**src/rtl/mem_access_ctrl.sv**
```systemverilog
// Load/store sequencer: moves one SB/LB request from the execute stage onto a
// single-port word bus (req/gnt/rvalid), steers store bytes, sign-extends load
// bytes and returns them as a one-cycle register-file writeback pulse.
// mem_op encoding: 4'h0 = MEM_OP_NONE, 4'h1 = LB, 4'h2 = SB.
module mem_access_ctrl #(
    parameter int unsigned ADDR_WIDTH     = 32,
    parameter int unsigned DATA_WIDTH     = 32,
    parameter int unsigned TIMEOUT_CYCLES = 16
) (
    input  logic                  clk_i,
    input  logic                  rst_i,
    input  logic                  req_valid_i,
    input  logic [ADDR_WIDTH-1:0] mem_addr_i,
    input  logic [DATA_WIDTH-1:0] mem_data_i,
    input  logic                  mem_we_i,
    input  logic [3:0]            mem_op_i,
    input  logic [4:0]            reg_waddr_i,
    output logic                  stall_o,
    output logic                  reg_we_o,
    output logic [4:0]            reg_waddr_o,
    output logic [DATA_WIDTH-1:0] reg_wdata_o,
    output logic                  err_o,
    output logic                  bus_req_o,
    output logic                  bus_we_o,
    output logic [ADDR_WIDTH-1:0] bus_addr_o,
    output logic [DATA_WIDTH-1:0] bus_wdata_o,
    output logic [3:0]            bus_be_o,
    input  logic                  bus_gnt_i,
    input  logic                  bus_rvalid_i,
    input  logic [DATA_WIDTH-1:0] bus_rdata_i
);

    localparam logic [3:0] MEM_OP_NONE = 4'h0;
    localparam logic [3:0] MEM_OP_LB   = 4'h1;
    localparam logic [3:0] MEM_OP_SB   = 4'h2;

    localparam int unsigned     CNT_W   = $clog2(TIMEOUT_CYCLES + 1);
    localparam logic [CNT_W-1:0] CNT_MAX = CNT_W'(TIMEOUT_CYCLES - 1);

    typedef enum logic [1:0] {StIdle, StReq, StWait, StDone} state_t;

    state_t           state_q;
    logic [CNT_W-1:0] cnt_q;
    logic [1:0]       off_q;
    logic [4:0]       rd_q;
    logic             we_q;

    logic                  accept;
    logic [7:0]            rbyte;
    logic [DATA_WIDTH-1:0] rsext;
    logic                  unused_data;

    // Only SB-as-store and LB-as-load are legal; everything else is dropped.
    assign accept = req_valid_i && (mem_op_i != MEM_OP_NONE) &&
                    ((mem_op_i == MEM_OP_SB && mem_we_i) ||
                     (mem_op_i == MEM_OP_LB && !mem_we_i));

    // Upper store data bits are never used; only the low byte is replicated.
    assign unused_data = ^mem_data_i[DATA_WIDTH-1:8];

    // Byte select and sign extension for the load result.
    always_comb begin
        rbyte = bus_rdata_i[{off_q, 3'b000} +: 8];
        rsext = {{(DATA_WIDTH-8){rbyte[7]}}, rbyte};
    end

    // Stall is combinational in IDLE so the accepting cycle already holds exe;
    // gated by reset so every output is low while reset is asserted.
    assign stall_o = rst_i && ((state_q == StIdle) ? accept :
                               (state_q == StReq || state_q == StWait));

    // Access sequencer with registered bus and writeback outputs.
    always_ff @(posedge clk_i or negedge rst_i) begin
        if (!rst_i) begin
            state_q     <= StIdle;
            cnt_q       <= '0;
            off_q       <= '0;
            rd_q        <= '0;
            we_q        <= 1'b0;
            bus_req_o   <= 1'b0;
            bus_we_o    <= 1'b0;
            bus_addr_o  <= '0;
            bus_wdata_o <= '0;
            bus_be_o    <= '0;
            reg_we_o    <= 1'b0;
            reg_waddr_o <= '0;
            reg_wdata_o <= '0;
            err_o       <= 1'b0;
        end else begin
            case (state_q)
                StIdle: begin
                    if (accept) begin
                        off_q       <= mem_addr_i[1:0];
                        rd_q        <= reg_waddr_i;
                        we_q        <= mem_we_i;
                        cnt_q       <= '0;
                        bus_req_o   <= 1'b1;
                        bus_we_o    <= mem_we_i;
                        bus_addr_o  <= {mem_addr_i[ADDR_WIDTH-1:2], 2'b00};
                        bus_be_o    <= 4'b0001 << mem_addr_i[1:0];
                        bus_wdata_o <= mem_we_i ? {(DATA_WIDTH/8){mem_data_i[7:0]}} : '0;
                        state_q     <= StReq;
                    end
                end
                StReq: begin
                    if (bus_gnt_i || cnt_q == CNT_MAX) begin
                        bus_req_o   <= 1'b0;
                        bus_we_o    <= 1'b0;
                        bus_addr_o  <= '0;
                        bus_be_o    <= '0;
                        bus_wdata_o <= '0;
                    end
                    if (bus_gnt_i) begin
                        cnt_q   <= '0;
                        state_q <= we_q ? StDone : StWait;
                    end else if (cnt_q == CNT_MAX) begin
                        err_o   <= 1'b1;
                        state_q <= StDone;
                    end else begin
                        cnt_q <= cnt_q + 1'b1;
                    end
                end
                StWait: begin
                    if (bus_rvalid_i) begin
                        reg_we_o    <= 1'b1;
                        reg_waddr_o <= rd_q;
                        reg_wdata_o <= rsext;
                        state_q     <= StDone;
                    end else if (cnt_q == CNT_MAX) begin
                        err_o   <= 1'b1;
                        state_q <= StDone;
                    end else begin
                        cnt_q <= cnt_q + 1'b1;
                    end
                end
                StDone: begin
                    // req_valid_i still shows the finished request here; ignore it.
                    reg_we_o    <= 1'b0;
                    reg_waddr_o <= '0;
                    reg_wdata_o <= '0;
                    err_o       <= 1'b0;
                    state_q     <= StIdle;
                end
                default: state_q <= StIdle;
            endcase
        end
    end

endmodule

```
**config.mk**
```make
export PLATFORM = ihp-sg13g2
export DESIGN_NAME = mem_access_ctrl
export DESIGN_NICKNAME = d
export VERILOG_FILES = /design/src/rtl/mem_access_ctrl.sv
export SDC_FILE = /design/constraint.sdc
export NUM_CORES = 1
export LEC_CHECK = 0
export ABC_AREA = 1
export BUFFER_PORTS_ARGS = -buffer_cell sg13g2_buf_2
export CAP_MARGIN = 15
export CORE_UTILIZATION = 47
export DETAILED_ROUTE_END_ITERATION = 10
export PLACE_DENSITY = 0.82
export SETUP_SLACK_MARGIN = 0.5
export SYNTH_ARGS = -nofsm -noshare
export SYNTH_HDL_FRONTEND = slang
export SYNTH_SLANG_ARGS = --single-unit
```
**constraint.sdc**
```tcl
create_clock -name clk_i -period 1.13 [get_ports clk_i]
set_input_delay 0.1695 -clock clk_i [delete_from_list [all_inputs] [get_ports clk_i]]
set_output_delay 0.1695 -clock clk_i [all_outputs]
set_load 0.05 [all_outputs]
```
-- After elaboration in Yosys (flattened, before gate mapping)
Index checks and enable logic that the tools add are counted.
W data, S select, Z words.
- $add $sub $neg: 1
- shift-type cells: 2
- muxes and demuxes: 36
- reductions and logical operators: 20
- equal/unequal tests: 11
- operator list (operator ; count):
    $pmux W32 S2 ; 3
    $mux W32 ; 5
    $shiftx A32 B6 Y8 ; 1
    $mux W5 ; 5
    $pmux W5 S3 ; 1
    $pmux W5 S2 ; 1
    $mux W1 ; 9
    $reduce_and A3 Y1 ; 3
    $mux W2 ; 4
    $mux W4 ; 2
    $ne A2 B2 Y1 const B ; 4
    $pmux W2 S4 ; 1
    $pmux W4 S2 ; 1
    $pmux W1 S2 ; 3
    $reduce_bool A3 Y1 ; 2
    $add A5 B1 Y5 const B ; 1
    $eq A5 B4 Y1 const B ; 1
    $logic_and A1 B1 Y1 ; 5
    $eq A2 B2 Y1 const B ; 2
    $eq A4 B1 Y1 const B ; 1
    $eq A4 B2 Y1 const B ; 1
    $reduce_and A2 Y1 ; 2
    $reduce_bool A2 Y1 ; 2
    $reduce_bool A4 Y1 ; 1
    7 further kinds ; 9
- flip-flop bits (word level): 124
- bits of input ports: 111

-- Logic depth before layout (Yosys ltp)
Gate-level depths: netlist of run 1.
- depth after elaboration: 6
- gate-level depth with buffers: 10
- mapped depth without buffers: 9

-- Worst setup path after synthesis of run 1
Ideal clock, no wire load.
- path type: register to register
- start point: reg cnt_q[0]
- end point: reg bus_be_o[2]
- arrival: 0.902 ns
- data required time: 1.011 ns
- slack: 0.109 ns
- path buffers: 2
- setup time: 0.119 ns
- clock period less this slack: 1.021 ns
- stages on the path, launching flop included: 11
- cell sequence: dfrbpq_1 nand2_2 nor2b_2 nand3_1 nand2_2 nand2_2 buf_4 nand2_2 buf_8 nand2_2 nand2_1
- longest elaborated chain between the ends: 4
- ends and longest elaborated chain (what ; line ; RTL):
    start, declared ; 43 ; logic [CNT_W-1:0] cnt_q;
    start signal, assigned ; 120 ; cnt_q <= cnt_q + 1'b1;
    start signal, assigned ; 133 ; cnt_q <= cnt_q + 1'b1;
    $eq A5 B4 Y1 ; 106 ; if (bus_gnt_i || cnt_q == CNT_MAX) begin
    $logic_or A1 B1 Y1 ; 106 ;
    $ne A2 B1 Y1 (no source line) ; -- ;
    $reduce_and A3 Y1 (no source line) ; -- ;
    end signal, assigned ; 100 ; bus_be_o <= 4'b0001 << mem_addr_i[1:0];
    end, declared ; 27 ; output logic [3:0] bus_be_o,
Every way passes these cells.
A chain may end at the register's enable or synchronous reset.

-- Worst setup path in the final report of run 1
- start point: reg cnt_q[1]
- end point: reg bus_req_o
- longest elaborated chain between the ends: 4
- ends and longest elaborated chain (what ; line ; RTL):
    $eq A5 B4 Y1 ; 106 ;
    $logic_or A1 B1 Y1 ; 106 ;
    $ne A2 B1 Y1 (no source line) ; -- ;
    $reduce_and A3 Y1 (no source line) ; -- ;
    end signal, assigned ; 80 ; bus_req_o <= 1'b0;
    end signal, assigned ; 97 ; bus_req_o <= 1'b1;
    end signal, assigned ; 107 ; bus_req_o <= 1'b0;
    end, declared ; 23 ; output logic bus_req_o,
Every way passes these cells.

==> flow_summary.yaml, run 1 <==
pwr:
  post-layout-total-power_w: 0.0149
  power_density_mw_per_mm2: 1130
  peakVddDrop_v: 0.0195
  cellLeakagePower_nw: 277
grt:
  grt_antenna_before_repair: 0
  grt_start_max_net_pins: 17
  grt.overflow.total: 0
  grt_pass1_wl_um: 33900
  vias_in_the_first_global_route: 4429
  grt.total_usage: 0.125
detailed_routing:
  drt-initial-drc-count: 523
  drt_pass1_iterations: 5
  route.vias.total: 4987
  routed_wire_length_um: 28700
  drcViolationCount: 0
  routedWlPerCell_um: 36.7
  ant_nets: 0
  routed_via_density: 6.37
logic_synthesis:
  synth_area_leaders: "dfrbpq_1 (53%), nand2_1 (12%), nand3_1 (11%)"
  yosys_most_used_dff: "dfrbpq_1"
  post_syn_area_mm2: 0.00689
  ys_top_cells_by_count: "nand2_1 (111), nand3_1 (84), dfrbpq_1 (74)"
  most_common_cell_in_the_synthesized_netlist: "nand2_1"
  synth.largest_area_cell: "dfrbpq_1"
  synth_area_per_cell_um2: 14.8
  synthesis.yosys.warnings: 1
  yosysTopAreaCellShare: 0.526
  yosys.cell_types.count: 24
  synthCells: 466
  ys_ff_latch: 74
  synth_seq_area_share: 0.526
placed_design:
  place.detailed.hpwl_um: 13700
  io_buffer_count: 194
  preCtsSetupSlack_ns: -0.00786
  gpl_congestion: 0.569
critical_path:
  r2r_start: "cnt_q[1]"
  cp_data_arrival_time_ns: 1.43
  reg2regPathDepth: 11
  worstPathMaxFanout: 2
  worst-setup-path-type: "register to register"
  cp-end-kind: "register"
  setup.reg_to_reg.worst_slack_ns: -0.09
  worst_setup_path_startpoint: "cnt_q[1]"
  timing.critical_path.required_ns: 1.34
  worst_r2r_endpoint: "bus_req_o"
  critical_path_destination: "bus_req_o"
  critPathLaunchType: "register"
sta:
  smallest_setup_slack_after_layout_ns: -0.0881
  setup_viol_count_final: 29
  number_of_pins_exceeding_their_max_slew_limit_in_the_final_report: 0
  final.setup_skew_ns: 0.00428
  period_minus_slack_ns: 1.22
  post_route_fraction_of_the_period_consumed_by_the_critical_path: 1.08
  relSlewSlack: 0.889
  hold_viol: 0
  worst-slew-pin-transition_ns: 0.278
  timing.fmax_mhz: 821
  rsz0062_at_grt: "true"
  number_of_max_fanout_violations_in_the_final_report: 1
floorplan:
  rows: 31
  dieHeight_um: 156
  effective_utilization_at_floorplan: 0.488
  tap_cells: 0
  top_level_i_o_count: 221
  die_width_um: 156
  core_mm2: 0.0141
  design.die.area_mm2: 0.0244
cts:
  worstSkewPairLatency_ns: 0.34
  path_clk_slew_ns: 0.04
  cts.sinks: 74
  ctsHtreeMaxLevel: 4
  clock_path_buffers: 2
  cts_root_buffer: "buf_4"
  tritoncts: "built"
  numCtsBuffers: 17
final_layout:
  design.final.nets: 881
  fillerInstances: 288
  area_of_the_multi_input_gates_mm2: 0.00265
  n_antenna_cell: 0
  final_layout_size_suffix_gt1_frac: 0.510
  seqCellArea_mm2: 0.00374
  layout_area_overhead_pct: 91.0
hold_path:
  hold_path.class: "input pin to register"
status:
  violated_checks: "max-fanout violations, negative setup slack"
  status: "finished with violations"
job:
  cap_viol_max_count: 0
flip-flops by register name, indices dropped and copies added (netlist names):
register	cells
bus_addr_o	30
bus_be_o	4
bus_req_o	1
bus_wdata_o	8
bus_we_o	1
cnt_q	5
err_o	1
off_q	2
rd_q	5
reg_waddr_o	5
reg_wdata_o	8
reg_we_o	1
state_q	2
we_q	1
cells in the final DEF (no fill, tap or decap), drive strengths merged:
cell type    instances
xor2                 1
dlygate4sd3         12
dfrbpq              74
a21o                 9
nand2b               2
o21ai               21
tielo                2
nand3               84
xnor2                1
a22oi                2
buf                373
nor2b               10
a21oi               19
nor2                 8
and3                 1
inv                 33
nand2              125
nor3                 6
worst max-delay path, cell delays in order, from the launching register on:
cell,delay (ns)
dfrbpq_2,0.20
nand2_2,0.08
nor2b_2,0.09
nand3_1,0.13
nand2_2,0.08
buf_1,0.08
buf_2,0.07
buf_2,0.07
buf_2,0.08
buf_2,0.08
buf_2,0.08
a22oi_1,0.06
routing by layer:
metal	wire, um	share of wire	global-route usage
Metal3	10900	0.38	0.179
Metal4	2910	0.10	0.00865
Metal2	14900	0.52	0.333
Metal5	1	0.000035	0
logic make-up (layout without fill, tap and decap cells):
logic type             Yosys count  count (layout)  synth area share
AO/OA/AOI/OAI                   51              51            0.0732
XOR/XNOR                         2               2           0.00422
buffers and inverters          102             418             0.110
AND/OR/NAND/NOR                236             236             0.285
flip-flops                      74              74             0.526
other                            1               2           0.00105
what timing repair did:
item	4_1_cts	5_1_grt
resized for setup	358	48
hold buffers	7	5
gates cloned	0	0
setup endpoints to repair	182	182
hold endpoints to repair	7	5
pin swaps	28	11
setup buffers	68	26
report_power, final:
part           switching (W)  internal, W
Combinational        0.00387      0.00398
Clock               0.000803      0.00117
Sequential          0.000484      0.00458
Total                0.00516      0.00973
final cells by class:
class / instances / area share
Sequential cell: 74 / 0.284
Clock buffer: 26 / 0.0347
Multi-Input combinational cell: 289 / 0.202
Inverter: 27 / 0.0134
Tie cell: 2 / 0.00110
Clock inverter: 6 / 0.00248
Timing Repair Buffer: 359 / 0.462
how the worst min path moves through the flow:
stage | depth (start not counted) | from | to
final | 3 | reg_waddr_i[2] | rd_q[2]
after global routing | 3 | mem_addr_i[15] | bus_addr_o[15]
after CTS | 3 | mem_addr_i[24] | bus_addr_o[24]
after detailed placement | 2 | bus_req_o | bus_req_o
after global placement | 2 | cnt_q[4] | cnt_q[4]
after floorplan | 2 | cnt_q[4] | cnt_q[4]
metrics by stage:
step,hold WS [ns],setup TNS [ns],util,cell area [um^2],std cells
2_1_floorplan,0.262,0,-,7470,467
3_3_place_gp,0.274,0,0.615,8690,645
3_5_place_dp,0.280,-0.00786,0.615,8690,645
4_1_cts,0.000358,0,0.877,12400,752
5_1_grt,-0.0105,-3.16,0.932,13200,783
6_report,0.0133,-0.743,0.932,13200,783
Power figures use the tool's default switching activity.
==> inputs of run 2 (changes only) <==
--- a/config.mk
+++ b/config.mk
@@ -8,6 +8,7 @@
 export ABC_AREA = 1
 export BUFFER_PORTS_ARGS = -buffer_cell sg13g2_buf_2
 export CAP_MARGIN = 15
+export CORE_ASPECT_RATIO = 1.75
 export CORE_UTILIZATION = 47
 export DETAILED_ROUTE_END_ITERATION = 10
 export PLACE_DENSITY = 0.82
==> flow_summary.yaml, run 2 (same netlist as run 1, synthesis figures left out) <==
status:
  status: "finished with violations"
  violated_checks: "max-fanout violations, negative setup slack"
floorplan:
  rows: 41
  top_level_i_o_count: 221
  core_mm2: 0.0141
  die_width_um: 127
  dieHeight_um: 195
  effective_utilization_at_floorplan: 0.487
  tap_cells: 0
  design.die.area_mm2: 0.0247
final_layout:
  n_antenna_cell: 0
  layout_top_registers: "bus_addr_o (30), bus_wdata_o (8), reg_wdata_o (8)"
  instances_no_fill: 806
  largest_reg_flops: 30
  design.final.nets: 905
  fin_util: 0.978
  max_flop_register: "bus_addr_o"
  most-common-layout-cells: "buf_1 (134), buf_8 (110), buf_2 (104)"
  final_layout_size_suffix_gt1_frac: 0.507
  final_common_cell: "buf_1"
  layout_area_overhead_pct: 101
critical_path:
  r2r_start: "cnt_q[1]"
  timing.critical_path.required_ns: 1.28
  worst_setup_path_startpoint: "cnt_q[1]"
  cp_data_arrival_time_ns: 1.53
  worst-setup-path-type: "register to register"
  cp-end-kind: "register"
  critPathLaunchType: "register"
  worstPathMaxFanout: 7
sta:
  relSlewSlack: 0.889
  number_of_pins_exceeding_their_max_slew_limit_in_the_final_report: 0
  post_route_fraction_of_the_period_consumed_by_the_critical_path: 1.22
  number_of_max_fanout_violations_in_the_final_report: 1
  timing.fmax_mhz: 728
  smallest_setup_slack_after_layout_ns: -0.243
  final.setup_skew_ns: 0.00896
  hold_viol: 0
  rsz0062_at_grt: "true"
  setup_viol_count_final: 48
  period_minus_slack_ns: 1.37
  worst-slew-pin-transition_ns: 0.279
detailed_routing:
  routedWlPerCell_um: 44.9
  routed_wire_length_um: 36200
  drt-initial-drc-count: 924
  drt_pass1_iterations: 5
  ant_nets: 0
  drcViolationCount: 0
  route.vias.total: 5743
  routed_via_density: 7.13
placed_design:
  preCtsSetupSlack_ns: -0.00510
  place.detailed.hpwl_um: 14100
  gpl_congestion: 0.604
  dp.cells: 655
  io_buffer_count: 194
cts:
  numCtsBuffers: 17
  worstSkewPairLatency_ns: 0.30
  ctsHtreeMaxLevel: 4
  path_clk_slew_ns: 0.03
  clock_path_buffers: 2
  post_cts_hold_fix_bufs: 0
  tritoncts: "built"
  cts_root_buffer: "buf_8"
  cts.sinks: 74
grt:
  grt_antenna_before_repair: 0
  grt_pass1_wl_um: 40300
  grt_start_max_net_pins: 17
  vias_in_the_first_global_route: 4786
  grt.total_usage: 0.154
  grt.overflow.total: 0
pwr:
  peakVddDrop_v: 0.0157
  cellLeakagePower_nw: 279
  post-layout-total-power_w: 0.0167
  power_density_mw_per_mm2: 1210
hold_path:
  min-delay-start: "mem_addr_i[26]"
  hold_path.class: "input pin to register"
job:
  cap_viol_max_count: 0
[run 2: cell types whose count changed in the layout (fill, tap and decap cells not counted), moves of 8 or more]
| cell | previous run | this run |
|---|---|---|
| dlygate4sd3_1 | 12 | 0 |
| buf_1 | 102 | 134 |
| buf_8 | 118 | 110 |
| buf_16 | 38 | 58 |
| buf_4 | 10 | 2 |
[run 2: cell type report]
cell class / instances / area [um^2]
multi-input combinational: 289 / 2680
tie: 2 / 14.5
fill: 121 / 307
timing repair buffer: 383 / 6360
clock inverter: 6 / 32.7
clock buffer: 25 / 807
inverter: 27 / 191
sequential: 74 / 3740
[run 2: worst paths after layout]
path,end,slack [ns],cells past startpoint
min in group asynchronous,bus_addr_o[14],0.26,3
max in group asynchronous,rd_q[2],0.50,5
setup reg to reg,bus_addr_o[15],-0.24,9
setup / recovery,bus_addr_o[15],-0.24,9
hold / removal,bus_addr_o[26],0.06,3
hold reg to reg,reg_waddr_o[3],0.31,2
[run 2: layer usage]
metal   global-route usage  vias up  wire length [um]
Metal4              0.0224       28              6760
Metal5                   0        -               161
Metal1                   -     2199                 -
Metal3               0.197      746             12600
Metal2               0.422     2770             16700
[run 2: critical path, stage by stage (launching register included)]
cell	delay [ns]
dfrbpq_2	0.21
nand2_2	0.08
nor2b_2	0.08
nand3_1	0.19
nand2_2	0.11
nand2_2	0.14
buf_8	0.13
buf_1	0.10
nand3_1	0.07
nand2_1	0.11
[run 2: stage by stage]
stage / setup TNS, ns / instance area, um^2 / hold WS, ns
floorplan: 0 / 7470 / 0.262
global placement: 0 / 8790 / 0.275
detailed placement: -0.00510 / 8800 / 0.281
CTS: 0 / 12500 / 0.0325
global route: -10.05 / 13800 / 0.0446
finish: -6.98 / 13800 / 0.0584
[run 2: power breakdown]
group / total, W / switching (W) / internal, W
registers: 0.00514 / 0.000558 / 0.00458
clock network: 0.00330 / 0.00109 / 0.00221
logic: 0.00828 / 0.00424 / 0.00405
total: 0.0167 / 0.00588 / 0.0108
[run 2: repair_timing]
action,in CTS,in global routing
setup buffers,56,64
endpoints found under the setup margin,219,197
pin swaps,10,28
gates resized for setup,339,88
==> inputs of run 3 (changes only) <==
--- a/config.mk
+++ b/config.mk
@@ -13,6 +13,7 @@
 export DETAILED_ROUTE_END_ITERATION = 10
 export PLACE_DENSITY = 0.82
 export SETUP_SLACK_MARGIN = 0.5
+export SKIP_LAST_GASP = 1
 export SYNTH_ARGS = -nofsm -noshare
 export SYNTH_HDL_FRONTEND = slang
 export SYNTH_SLANG_ARGS = --single-unit
==> flow_summary.yaml, run 3 (same netlist as run 1, synthesis figures left out) <==
cts:
  ctsHtreeMaxLevel: 4
  tritoncts: "built"
  numCtsBuffers: 17
  clock_path_buffers: 2
  cts_root_buffer: "buf_8"
  post_cts_hold_fix_bufs: 0
  worstSkewPairLatency_ns: 0.30
  cts.sinks: 74
  path_clk_slew_ns: 0.03
detailed_routing:
  drt_pass1_iterations: 7
  routedLengthmetal2_um: 17200
  route.vias.total: 5783
  routedWlPerCell_um: 45.4
  routed_wire_length_um: 36600
  ant_nets: 0
  routed_via_density: 7.17
  metal3RoutedLength_um: 12700
  metal4RoutedLength_um: 6620
  drt-initial-drc-count: 946
  drcViolationCount: 0
grt:
  grt.total_usage: 0.154
  grt_start_max_net_pins: 17
  grt_antenna_before_repair: 0
  vias_in_the_first_global_route: 4786
  grt.overflow.total: 0
  grt_pass1_wl_um: 40300
critical_path:
  worst_setup_path_startpoint: "cnt_q[0]"
  critical_path.cell_chain: "nand2_2 > nor2b_2 > nand3_1 > nand2_2 > nand2_2 > buf_1 > buf_8 > nand3_1 > nand2_1"
  cpMostUsedCell: "nand2_2"
  reg2regPathDepth: 9
  critPathLaunchType: "register"
  r2r_start: "cnt_q[0]"
  slowest_stage: "dfrbpq_2"
  timing.critical_path.required_ns: 1.29
  worst-setup-path-type: "register to register"
  slowest_delay_ns: 0.20
  cp-end-kind: "register"
  worstPathMaxFanout: 5
  cp_data_arrival_time_ns: 1.45
placed_design:
  gpl_congestion: 0.604
  io_buffer_count: 194
  place.detailed.hpwl_um: 14100
  placedInstanceArea_mm2: 0.00880
floorplan:
  effective_utilization_at_floorplan: 0.487
  tap_cells: 0
  dieHeight_um: 195
  core_mm2: 0.0141
  rows: 41
  design.die.area_mm2: 0.0247
  die_width_um: 127
  top_level_i_o_count: 221
pwr:
  power_density_mw_per_mm2: 1210
  cellLeakagePower_nw: 279
  peakVddDrop_v: 0.0137
sta:
  relSlewSlack: 0.883
  hold_viol: 0
  rsz0062_at_grt: "true"
  number_of_max_fanout_violations_in_the_final_report: 1
  final.setup.tns_ns: -3.49
  period_minus_slack_ns: 1.28
  post_route_fraction_of_the_period_consumed_by_the_critical_path: 1.14
  worst-slew-pin-transition_ns: 0.293
  timing.fmax_mhz: 779
  number_of_pins_exceeding_their_max_slew_limit_in_the_final_report: 0
  setup_viol_count_final: 48
  final.setup_skew_ns: 0.00387
  smallest_setup_slack_after_layout_ns: -0.154
final_layout:
  final_common_cell: "buf_1"
  layout_top_registers: "bus_addr_o (30), bus_wdata_o (8), reg_wdata_o (8)"
  design.final.nets: 905
  fillerInstances: 131
  largest_reg_flops: 30
  layout_area_overhead_pct: 99.9
  n_antenna_cell: 0
  most-common-layout-cells: "buf_1 (134), buf_8 (112), buf_2 (104)"
  design_area_mm2: 0.0138
  final_layout_size_suffix_gt1_frac: 0.506
  max_flop_register: "bus_addr_o"
hold_path:
  worst_hold_path.num_cells: 3
  hold_path.class: "input pin to register"
  min-delay-start: "mem_addr_i[27]"
job:
  cap_viol_max_count: 0
status:
  violated_checks: "max-fanout violations, negative setup slack"
  status: "finished with violations"
run 3: changes by cell type in the layout (fill, tap and decap cells not counted):
cell,change
buf_16,-2
buf_8,+2
inv_2,+1
inv_8,-1
nand2_1,+1
nand2_2,-1
run 3: worst paths after layout:
check	slack, ns	to
max in group asynchronous	0.52	reg_waddr_o[1]
max	-0.15	bus_be_o[2]
max reg2reg	-0.15	bus_be_o[2]
min in group asynchronous	0.28	bus_addr_o[11]
min reg2reg	0.32	reg_waddr_o[1]
min	0.05	bus_addr_o[27]
run 3: metal layers:
metal,part of all wire,GRT usage,vias up
Metal1,-,-,2194
Metal2,0.47,0.422,2805
Metal3,0.35,0.197,760
Metal4,0.18,0.0224,24
Metal5,0.0026,0,-
run 3: timing repair:
action / in CTS / in global routing
setup buffers: 56 / 64
gates resized for setup: 339 / 83
endpoints found under the setup margin: 219 / 197
pin swaps: 10 / 27
cloned: 0 / 0
run 3: through the flow:
stage | utilization | power (W) | worst slack (ns) | hold WS, ns | cells
floorplan | - | 0.00841 | 0.125 | 0.262 | 467
global placement | 0.622 | 0.00888 | 0.0394 | 0.275 | 654
detailed placement | 0.623 | 0.00900 | -0.00510 | 0.281 | 655
CTS | 0.886 | 0.0147 | 0.0784 | 0.0325 | 742
global route | 0.974 | 0.0170 | -0.200 | 0.0505 | 806
finish | 0.974 | 0.0167 | -0.154 | 0.0543 | 806
run 3: cell type report:
class,instances,area (um^2),area share
Multi-Input combinational cell,289,2670,0.194
Clock buffer,25,807,0.0586
Sequential cell,74,3740,0.272
Clock inverter,6,32.7,0.00237
Inverter,27,180,0.0130
Tie cell,2,14.5,0.00105
Timing Repair Buffer,383,6320,0.459
run 3: worst max-delay path: cells and delay by family, from the launching register on:
family / cells / cell delay, ns
DFF: 1 / 0.20
buffers and inverters: 2 / 0.22
and+or+nand+nor: 7 / 0.73
run 3: power breakdown:
part | internal, W | switching (W)
Clock | 0.00221 | 0.00110
Sequential | 0.00458 | 0.000564
Combinational | 0.00400 | 0.00426
Total | 0.0108 | 0.00592
